### src/rtl/fifo_pkg.sv
// Shared FIFO helpers: Gray/binary pointer conversion and default geometry.
package fifo_pkg;

  localparam int FIFO_ASIZE_DEF    = 4;
  localparam int FIFO_AE_LEVEL_DEF = 2;
  localparam int PTR_MAX_W         = 32;

  typedef logic [PTR_MAX_W-1:0] ptr_max_t;

  // Callers zero-extend narrower pointers in and truncate the result back.
  function automatic ptr_max_t bin2gray(input ptr_max_t b);
    return b ^ (b >> 1);
  endfunction

  function automatic ptr_max_t gray2bin(input ptr_max_t g);
    ptr_max_t b;
    b[PTR_MAX_W-1] = g[PTR_MAX_W-1];
    for (int i = PTR_MAX_W - 2; i >= 0; i--) begin
      b[i] = g[i] ^ b[i+1];
    end
    return b;
  endfunction

endpackage

### src/rtl/fifo_sync_w2r.sv
// Multi-flop pointer synchronizer; plain flop chain with nothing between stages.
module fifo_sync_w2r
  import fifo_pkg::*;
#(
  parameter int SYNC_STAGES = 2,
  parameter int WIDTH       = FIFO_ASIZE_DEF + 1
) (
  input  logic             i_clk,
  input  logic             i_rst_n,
  input  logic [WIDTH-1:0] i_d,
  output logic [WIDTH-1:0] o_q
);

  logic [WIDTH-1:0] r_sync [SYNC_STAGES];

  always_ff @(posedge i_clk or negedge i_rst_n) begin
    if (!i_rst_n) begin
      for (int i = 0; i < SYNC_STAGES; i++) begin
        r_sync[i] <= '0;
      end
    end else begin
      r_sync[0] <= i_d;
      for (int i = 1; i < SYNC_STAGES; i++) begin
        r_sync[i] <= r_sync[i-1];
      end
    end
  end

  assign o_q = r_sync[SYNC_STAGES-1];

endmodule

### src/rtl/fifo_rptr_empty.sv
// Async-FIFO read-side pointer, empty/almost-empty flags and fill level.
// Optional sticky underflow flag enabled by defining FIFO_UNDERFLOW_FLAG_EN.
module fifo_rptr_empty
  import fifo_pkg::*;
#(
  parameter int ASIZE       = FIFO_ASIZE_DEF,
  parameter int AE_LEVEL    = FIFO_AE_LEVEL_DEF,
  parameter int SYNC_STAGES = 2
) (
  input  logic             rclk,
  input  logic             rrst_n,
  input  logic             rinc,
  input  logic [ASIZE:0]   wptr,
  output logic             ren,
  output logic [ASIZE-1:0] raddr,
  output logic [ASIZE:0]   rptr,
  output logic             rempty,
  output logic             raempty,
  output logic [ASIZE:0]   rlevel,
  output logic             runderflow
);

  localparam int PW = ASIZE + 1;
  localparam logic [PW-1:0] AE_THR = PW'(AE_LEVEL);

  logic [PW-1:0] r_rbin;
  logic [PW-1:0] r_rptr;
  logic [PW-1:0] r_rlevel;
  logic          r_rempty;
  logic          r_raempty;

  logic          w_ren;
  logic [PW-1:0] w_rbin_next;
  logic [PW-1:0] w_rgray_next;
  logic [PW-1:0] w_wq_ptr;
  logic [PW-1:0] w_wq_bin;
  logic [PW-1:0] w_level_next;

  assign w_ren        = rinc & ~r_rempty;
  assign w_rbin_next  = r_rbin + PW'(w_ren);
  assign w_rgray_next = PW'(bin2gray(ptr_max_t'(w_rbin_next)));

  fifo_sync_w2r #(
    .SYNC_STAGES (SYNC_STAGES),
    .WIDTH       (PW)
  ) u_sync_w2r (
    .i_clk   (rclk),
    .i_rst_n (rrst_n),
    .i_d     (wptr),
    .o_q     (w_wq_ptr)
  );

  assign w_wq_bin = PW'(gray2bin(ptr_max_t'(w_wq_ptr)));
  // Modular difference is correct across pointer wrap since level never exceeds DEPTH.
  assign w_level_next = w_wq_bin - w_rbin_next;

  always_ff @(posedge rclk or negedge rrst_n) begin
    if (!rrst_n) begin
      r_rbin    <= '0;
      r_rptr    <= '0;
      r_rempty  <= 1'b1;
      r_raempty <= 1'b1;
      r_rlevel  <= '0;
    end else begin
      r_rbin    <= w_rbin_next;
      r_rptr    <= w_rgray_next;
      r_rempty  <= (w_rgray_next == w_wq_ptr);
      r_rlevel  <= w_level_next;
      r_raempty <= (w_level_next <= AE_THR);
    end
  end

`ifdef FIFO_UNDERFLOW_FLAG_EN
  logic r_runderflow;

  always_ff @(posedge rclk or negedge rrst_n) begin
    if (!rrst_n) begin
      r_runderflow <= 1'b0;
    end else if (rinc && r_rempty) begin
      r_runderflow <= 1'b1;
    end
  end

  assign runderflow = r_runderflow;
`else
  assign runderflow = 1'b0;
`endif

  assign ren     = w_ren;
  assign raddr   = r_rbin[ASIZE-1:0];
  assign rptr    = r_rptr;
  assign rempty  = r_rempty;
  assign raempty = r_raempty;
  assign rlevel  = r_rlevel;

endmodule
### config.mk
export PLATFORM = ihp-sg13g2
export DESIGN_NAME = fifo_rptr_empty
export DESIGN_NICKNAME = d
export VERILOG_FILES = /design/src/rtl/fifo_pkg.sv /design/src/rtl/fifo_sync_w2r.sv /design/src/rtl/fifo_rptr_empty.sv
export SDC_FILE = /design/constraint.sdc
export NUM_CORES = 1
export LEC_CHECK = 0
export ABC_AREA = 1
export BUFFER_PORTS_ARGS = -buffer_cell sg13g2_buf_2
export CAP_MARGIN = 20
export CORE_AREA = 24 24 87 90
export CTS_CLUSTER_SIZE = 5
export DETAILED_ROUTE_END_ITERATION = 6
export DIE_AREA = 0 0 111 114
export HOLD_SLACK_MARGIN = 0.02
export PLACE_DENSITY_LB_ADDON = 0.1
export SLEW_MARGIN = 20
export SYNTH_ARGS = -nofsm -noshare
export SYNTH_HDL_FRONTEND = slang
export SYNTH_SLANG_ARGS = --single-unit
### constraint.sdc
create_clock -name rclk -period 3.1 [get_ports rclk]
set_clock_uncertainty 0.15 [all_clocks]
set_input_delay 0.465 -clock rclk [delete_from_list [all_inputs] [get_ports rclk]]
set_output_delay 0.465 -clock rclk [all_outputs]
set_load 0.05 [all_outputs]
==> results of run 1 <==
## power by group
group	switching (uW)	internal [uW]	total, uW
registers	26.6	604	631
clock network	65.4	34.4	99.9
logic	389	208	597
total	481	846	1330
## worst max-delay path: stages
cell and delay [ns]:
buf_2 0.06, nand2_2 0.06, inv_2 0.04, nand2_2 0.05, xnor2_1 0.20, inv_2 0.07
xnor2_1 0.16, nand2_2 0.08, nand2_2 0.04, nand2_1 0.06, nand2_2 0.04, nand2_1 0.06
nand2_1 0.04, nand2_1 0.06, nand2_2 0.05, nand2_2 0.04
## layout make-up
type                    count  area (um^2)  share of cell area (%)
multi-input cells          59        640.5                   27.54
tie cells                   1        7.258                  0.3120
repair buffers             27        239.5                   10.30
flip-flops and latches     26         1274                   54.76
clock inverters             2        10.89                  0.4680
clock buffers               5        45.36                   1.950
inverters                  18        108.9                   4.680
## how the worst min path moves through the flow
| stage | start | endpoint | slack (ns) |
|---|---|---|---|
| 2_1_floorplan | u_sync_w2r.r_sync[5]$_DFF_PN0_ | u_sync_w2r.o_q[0]$_DFF_PN0_ | 0.03 |
| 3_3_place_gp | u_sync_w2r.r_sync[7]$_DFF_PN0_ | u_sync_w2r.o_q[2]$_DFF_PN0_ | 0.04 |
| 3_5_place_dp | u_sync_w2r.r_sync[9]$_DFF_PN0_ | u_sync_w2r.o_q[4]$_DFF_PN0_ | 0.04 |
| 4_1_cts | u_sync_w2r.r_sync[9]$_DFF_PN0_ | u_sync_w2r.o_q[4]$_DFF_PN0_ | 0.06 |
| 5_1_grt | u_sync_w2r.r_sync[8]$_DFF_PN0_ | u_sync_w2r.o_q[3]$_DFF_PN0_ | 0.06 |
| 6_report | u_sync_w2r.r_sync[9]$_DFF_PN0_ | u_sync_w2r.o_q[4]$_DFF_PN0_ | 0.05 |
## flip-flops by register name, indices dropped and copies added, names as in the netlist
| name | flops |
|---|---|
| rlevel | 5 |
| u_sync_w2r.r_sync | 5 |
| raempty | 1 |
| rptr | 4 |
| r_rbin | 5 |
| rempty | 1 |
| u_sync_w2r.o_q | 5 |
## cells in the mapped netlist, drive strengths merged
cell type	instances	share of area (%)
xnor2	13	9.3
inv	18	5.3
nand4	1	0.53
xor2	5	3.6
a21oi	1	0.45
buf	1	0.36
nor2	3	1.4
nand3	6	2.7
nand2b	3	1.3
nand2	26	12
tielo	1	0.36
dfrbpq	26	63
nor2b	1	0.45
## metrics by stage
step / power (uW) / std cells / instance area, um^2 / utilization (%)
after floorplan: 1104 / 105 / 2038 / -
after global placement: 1238 / 131 / 2270 / 59.69
after detailed placement: 1248 / 131 / 2270 / 59.69
after CTS: 1346 / 138 / 2326 / 61.16
after global routing: 1410 / 138 / 2326 / 61.16
final: 1328 / 138 / 2326 / 61.16
## kinds of logic (layout without fill, tap and decap cells)
family | Yosys count | after routing | share of synthesized area [%]
DFF | 26 | 26 | 62.51
AOI/OAI and AO/OA | 1 | 1 | 0.4452
xor gates and xnor gates | 18 | 18 | 12.82
buffers and inverters | 19 | 52 | 5.699
other | 1 | 1 | 0.3562
and+or+nand+nor | 40 | 40 | 18.17
## layout by cell type (no fill, tap or decap), types with 2 or more instances in the layout
cell type  count
buf_2         29
dfrbpq_1      26
inv_1         16
nand2_2       14
xnor2_1       13
nand2_1       12
nand3_1        6
xor2_1         5
inv_2          3
nand2b_1       3
buf_1          3
nor2_2         2
## routing by layer
metal / track usage [%] / vias up
Metal1: - / 397
Metal2: 8.523 / 286
Metal3: 5.371 / 2
Metal4: 0 / 0
Metal5: 0 / -
==> impl_metrics.yaml, run 1 <==
placement:
  dpl.hpwl_um: 2375
  gp_congestion: 0.5189
  io_buffers: 24
  detailedPlace.worstSlack_ns: 1.235
floorplanning:
  start_util_pct: 53.58
  die_h_um: 114
  io-pin-count: 26
  taps: 0
  rows: 16
  core_area_um2: 3803
  die_area_um2: 12650
  die_x_um: 111
finish:
  antenna-diode-count: 0
  nFillCells: 207
  drive_above_1_share_pct: 35.51
  area_growth_pct: 14.16
  nets: 146
cts:
  cts_setup_buffers: 0
  clk_pin_slew_worst_paths_ns: 0.08
  h-tree-depth: 2
  insertion_delay_ns: 0.20
  cts_resized: 0
  cts.sinks: 26
  cts_made_buffers: 5
  root_buffer: "buf_2"
  cts_hold_buf: 0
  cts_tree: "built"
  cts_buffer_depth: 2
logic_synthesis:
  synth_nets: 113
  yosys.cell_types.count: 17
  synth.avg_cell_area_um2: 19.41
  synthCells: 105
  yosysSeqAreaShare_pct: 62.51
  yosys_warnings: 1
  syn-cell-area_um2: 2038
  ys_seq_elements: 26
drt:
  drc: 0
  drt_iter0_drc: 39
  vias: 685
  wl_metal4_um: 26
  via_per_inst: 4.964
  dr.pass1.iters: 4
  routedWlPerCell_um: 20.63
  postRouteAntennaNets: 0
  wirelength_um: 2847
  highest_layer: "Metal4"
  wl_metal2_um: 1575
  wl_metal3_um: 1245
timing:
  fanout_violations: 0
  setup_viol: 0
  hold_slack_ns: 0.05443
  worst_slew_pin_slew_ns: 0.2294
  setup_ws_ns: 1.466
  setup_tns_ns: 0
  min_period_over_period_pct: 52.70
  slew_viol_final: 0
  max_slew_margin_pct: 90.85
  hold_violations: 0
  rsz0062_at_grt: "false"
  finalCriticalPeriod_ns: 1.634
  max_freq_ghz: 0.6122
setup_path:
  end_kind: "flop"
  path_max_fanout: 4
  worst-setup-path-type: "in2reg"
  crit_end: "raempty$_DFF_PN1_"
  cp-start-kind: "primary input"
  critical_path_arrival_ns: 1.58
  r2r_start: "u_sync_w2r.o_q[4]$_DFF_PN0_"
  startpoint: "rinc"
  r2r_slack_ns: 1.56
  reg2reg_to: "rlevel[4]$_DFF_PN0_"
  reg2reg_depth: 16
  required_ns: 3.05
global_route:
  antenna_found_initial: 0
  grt_pass1_vias: 714
  grt_start_max_net_pins: 9
  grt_pass1_wl_um: 4478
  grtUsageTotal_pct: 3.369
  grt_overflow: 0
power:
  p_leak_uw: 0.1045
  peakVddDrop_uv: 3993
  power_density_nw_per_um2: 570.8
worst_hold_path:
  hold_depth: 0
  hold_class: "reg2reg"
outcome:
  status: "finished, final reports clean"
flow_run:
  max_cap_violations: 0
(Power assumes the default switching activity.)
==> run 2, diff against run 1 <==
Settings changed: CORE_AREA 24 24 87 90 to 24 24 88 91, DIE_AREA 0 0 111 114 to 0 0 112 115.
Clock period 3.1 ns to 1.6 ns, I/O delays scaled along.
==> run 2 against run 1 <==
Compared with the run above:
- total power rose by 99%
- critical path depth did not move
- sequential share of layout area fell by 3.9 points
- sequential power rose by 93%
- flip-flop and latch count did not move
- count of clock-buffer cells in the layout did not move
- wire length rose by 3.9%
- critical endpoint is now rlevel[4]$_DFF_PN0_
==> impl_metrics.yaml, run 2 (synthesis results as in run 1) <==
outcome:
  status: "finished, final reports clean"
worst_hold_path:
  hold_class: "reg2reg"
setup_path:
  path_max_fanout: 3
  worst-setup-path-type: "reg2reg"
  cp-start-kind: "flop"
  required_ns: 1.53
  end_kind: "flop"
  critical_path_arrival_ns: 1.42
power:
  clkPwrFrac_pct: 7.2
  p_leak_uw: 0.1126
  swShare_pct: 35.86
  p_comb_share_pct: 46.4
  pwr-share-seq_pct: 46.4
  power_density_nw_per_um2: 1049
  p_sw_uw: 945.6
  p_int_uw: 1691
  peakVddDrop_uv: 7794
floorplanning:
  taps: 0
  die_x_um: 112
  start_util_pct: 49.67
  die_area_um2: 12880
  core_area_um2: 4102
  rows: 17
  die_h_um: 115
  io-pin-count: 26
drt:
  dr.pass1.iters: 4
  via_per_inst: 4.564
  vias: 712
  drc: 0
  postRouteAntennaNets: 0
  routedWlPerCell_um: 18.96
  wl_metal4_um: 21
  wl_metal3_um: 1171
  wirelength_um: 2957
  wl_metal2_um: 1763
  drt_iter0_drc: 23
placement:
  io_buffers: 24
  gp_congestion: 0.5129
  detailedPlace.worstSlack_ns: -0.01723
  dpl.cell_count: 137
  placed_area_um2: 2313
  dpl.hpwl_um: 2320
timing:
  finalCriticalPeriod_ns: 1.492
  setup_viol: 0
  worst_slew_pin_slew_ns: 0.2100
  min_period_over_period_pct: 93.23
  hold_violations: 0
  max_slew_margin_pct: 91.63
  slew_viol_final: 0
  setup_ws_ns: 0.1082
  fanout_violations: 0
  max_freq_ghz: 0.6704
  hold_slack_ns: 0.05277
cts:
  insertion_delay_ns: 0.19
  cts_buffer_depth: 2
  cts.sinks: 26
  root_buffer: "buf_2"
  cts_made_buffers: 5
  cts_tree: "built"
  h-tree-depth: 2
  clk_pin_slew_worst_paths_ns: 0.07
finish:
  utilization_pct: 61.26
  instances_no_fill: 156
  final_cell_mix: "29 x buf_2, 24 x dfrbpq_1, 16 x inv_1, 16 x nand2_2, 16 x buf_1"
  nets: 164
  antenna-diode-count: 0
  drive_above_1_share_pct: 33.97
  postLayoutCellArea_um2: 2513
  area_growth_pct: 23.33
  layout_commonest_cell: "buf_2"
global_route:
  grt_pass1_vias: 721
  antenna_found_initial: 0
  grt_overflow: 0
  grt_pass1_wl_um: 4564
  grtUsageTotal_pct: 3.354
  grt_start_max_net_pins: 9
flow_run:
  max_cap_violations: 0
==> run 2: changes by cell type in the layout (fill, tap and decap cells not counted), sizes merged <==
cell	delta
dlygate4sd3	+5
buf	+13
==> run 2: power by group through the flow <==
stage / combinational [uW] / sequential (uW) / clock [uW]
finish: 1220 / 1220 / 189
global route: 1340 / 1240 / 220
CTS: 1210 / 1230 / 195
detailed placement: 1190 / 1240 / 0
global placement: 1190 / 1230 / 0
floorplan: 612 / 1530 / 0
==> run 2: area by class of cell <==
| type | instances | area [um^2] |
|---|---|---|
| Clock buffer | 5 | 45.36 |
| Clock inverter | 2 | 10.89 |
| Fill cell | 225 | 1589 |
| Inverter | 18 | 108.9 |
| Multi-Input combinational cell | 59 | 647.7 |
| Sequential cell | 26 | 1277 |
| Tie cell | 1 | 7.258 |
| Timing Repair Buffer | 45 | 415.5 |
==> run 2: worst max-delay path: stages (launching register included) <==
cell and delay, ns:
dfrbpq_2 0.23, inv_4 0.03, nand2_2 0.04, nand3_1 0.11, nand3_1 0.10, nand2_2 0.09
nand2_2 0.04, nand3_1 0.13, nand2_2 0.05, nand2_2 0.06, nand2_1 0.05, nand2_2 0.05
nand2_1 0.05, nand2_1 0.05, nand2_1 0.04, nand2_2 0.06, inv_1 0.04
==> run 2: final timing paths <==
kind / startpoint / endpoint / slack, ns / depth (start not counted)
max reg2reg: u_sync_w2r.o_q[4]$_DFF_PN0_ / rlevel[4]$_DFF_PN0_ / 0.11 / 16
min in group asynchronous: rrst_n / rlevel[3]$_DFF_PN0_ / 0.11 / 1
max in group asynchronous: rrst_n / rptr[3]$_DFF_PN0_ / 0.81 / 3
min reg2reg: u_sync_w2r.r_sync[5]$_DFF_PN0_ / u_sync_w2r.o_q[0]$_DFF_PN0_ / 0.05 / 0
min: u_sync_w2r.r_sync[5]$_DFF_PN0_ / u_sync_w2r.o_q[0]$_DFF_PN0_ / 0.05 / 0
max: u_sync_w2r.o_q[4]$_DFF_PN0_ / rlevel[4]$_DFF_PN0_ / 0.11 / 16
==> run 2: through the flow <==
stage	power [uW]	TNS, ns
floorplan	2139	0
global placement	2430	0
detailed placement	2435	-0.01876
CTS	2628	0
global route	2795	-0.02967
finish	2637	0
==> run 2: timing repair <==
| item | CTS | global route |
|---|---|---|
| setup buffers | 0 | 7 |
| setup endpoints to repair | 0 | 3 |
| gates resized for setup | 0 | 4 |
| hold buffers | 5 | 0 |
| hold endpoints to repair | 5 | 0 |
==> run 2: routing by layer <==
| layer | global-route usage [%] | share of wire, % |
|---|---|---|
| Metal4 | 0 | 0.71 |
| Metal3 | 4.881 | 40 |
| Metal2 | 9.126 | 60 |
| Metal5 | 0 | 0 |
==> run 3, diff against run 2 <==
Settings changed: GPL_TIMING_DRIVEN set to 0.
==> run 3 against run 2 <==
Compared with the run above:
- total power about the same
- die area unchanged
- first-iteration DRC count unchanged
- wire length increased by 4.7%
- largest cell class unchanged
- setup slack improved by 0.0076 ns
- sequential power about the same
==> impl_metrics.yaml, run 3 (synthesis results as in run 1) <==
placement:
  gp_congestion: 0.5129
  io_buffers: 24
  placed_area_um2: 2292
  dpl.hpwl_um: 2303
  detailedPlace.worstSlack_ns: -0.04651
setup_path:
  worst-setup-path-type: "reg2reg"
  path_max_fanout: 3
  cp-start-kind: "flop"
  critical_path_arrival_ns: 1.43
  r2r_start: "u_sync_w2r.o_q[4]$_DFF_PN0_"
  r2r_slack_ns: 0.12
  required_ns: 1.55
  end_kind: "flop"
  reg2reg_depth: 14
  reg2reg_to: "raempty$_DFF_PN1_"
timing:
  finalCriticalPeriod_ns: 1.484
  setup_viol: 0
  setup_tns_ns: 0
  rsz0062_at_grt: "true"
  slew_viol_final: 0
  fanout_violations: 0
  max_freq_ghz: 0.6738
  worst_slew_pin_slew_ns: 0.2328
  max_slew_margin_pct: 90.72
  setup_ws_ns: 0.1158
  min_period_over_period_pct: 92.76
  hold_violations: 0
power:
  peakVddDrop_uv: 5482
  p_leak_uw: 0.1166
  power_density_nw_per_um2: 1059
  finalPower_uw: 2637
drt:
  highest_layer: "Metal4"
  postRouteAntennaNets: 0
  wl_metal2_um: 1791
  dr.pass1.iters: 4
  wirelength_um: 3097
  drc: 0
  wl_metal4_um: 52
  wl_metal3_um: 1253
  vias: 720
  drt_iter0_drc: 23
  routedWlPerCell_um: 20.38
  via_per_inst: 4.737
finish:
  final_cell_mix: "29 x buf_2, 24 x dfrbpq_1, 17 x nand2_2"
  postLayoutCellArea_um2: 2489
  layout_commonest_cell: "buf_2"
  utilization_pct: 60.68
  drive_above_1_share_pct: 36.18
  nets: 160
  area_growth_pct: 22.17
  antenna-diode-count: 0
worst_hold_path:
  hold_class: "reg2reg"
  min_to: "u_sync_w2r.o_q[0]$_DFF_PN0_"
  hp-start: "u_sync_w2r.r_sync[5]$_DFF_PN0_"
  hold_depth: 0
global_route:
  grt_pass1_wl_um: 4665
  grt_start_max_net_pins: 9
  grt_overflow: 0
  grt_pass1_vias: 752
  antenna_found_initial: 0
  grtUsageTotal_pct: 3.542
cts:
  cts_made_buffers: 5
  h-tree-depth: 2
  cts_tree: "built"
  cts_buffer_depth: 2
  root_buffer: "buf_2"
  clk_pin_slew_worst_paths_ns: 0.07
  insertion_delay_ns: 0.20
  cts.sinks: 26
floorplanning:
  taps: 0
  io-pin-count: 26
  start_util_pct: 49.67
  die_h_um: 115
  core_area_um2: 4102
  rows: 17
  die_area_um2: 12880
  die_x_um: 112
flow_run:
  max_cap_violations: 0
outcome:
  status: "finished, final reports clean"
-- run 3: changes by cell type in the layout (fill, tap and decap cells not counted), sizes merged --
cell,change
buf,-4
-- run 3: power breakdown --
group | internal, uW | switching (uW)
Clock | 66.7 | 128
Sequential | 1170 | 53.1
Combinational | 437 | 780
Total | 1680 | 962
-- run 3: worst max-delay path, stage by stage, from the launching register on --
cell,delay [ns]
dfrbpq_2,0.23
inv_4,0.03
nand2_2,0.04
nand3_1,0.11
nand3_1,0.10
nand2_2,0.08
nand2_2,0.04
nand3_1,0.13
nand2_2,0.06
nand2_2,0.06
nand2_1,0.05
nand2_2,0.06
xor2_1,0.12
nor2_2,0.08
nand2_2,0.05
-- run 3: routing by layer --
layer	global-route usage, %	vias to the layer above
Metal2	9.472	287
Metal5	0	-
Metal1	-	423
Metal3	5.277	10
Metal4	0	0
-- run 3: how the worst max path moves through the flow --
stage / startpoint / to / slack, ns / cells past startpoint
6_report: u_sync_w2r.o_q[4]$_DFF_PN0_ / raempty$_DFF_PN1_ / 0.12 / 14
4_1_cts: u_sync_w2r.o_q[4]$_DFF_PN0_ / rlevel[4]$_DFF_PN0_ / 0.04 / 16
3_3_place_gp: rinc / raempty$_DFF_PN1_ / -0.01 / 16
3_5_place_dp: rinc / raempty$_DFF_PN1_ / -0.05 / 16
2_1_floorplan: rinc / raempty$_DFF_PN1_ / 0.07 / 15
5_1_grt: rempty$_DFF_PN1_ / raempty$_DFF_PN1_ / -0.03 / 13
-- run 3: area by class of cell --
type,count,area [um^2]
clock inverters,2,10.89
clock buffers,5,45.36
inverters,18,110.7
flip-flops and latches,26,1277
fillers,210,1613
plain buffers,1,7.258
tie cells,1,7.258
repair buffers,40,379.2
multi-input cells,59,651.4
-- run 3: timing repair --
action,4_1_cts,5_1_grt
gates resized for setup,0,6
setup buffers,0,6
endpoints found under the hold margin,5,0
endpoints found under the setup margin,0,4
hold buffers,5,0
-- run 3: stage by stage --
stage,hold WS (ns),cells
2_1_floorplan,0.03358,105
3_3_place_gp,0.03437,129
3_5_place_dp,0.03422,134
4_1_cts,0.05433,146
5_1_grt,0.05983,152
6_report,0.05444,152
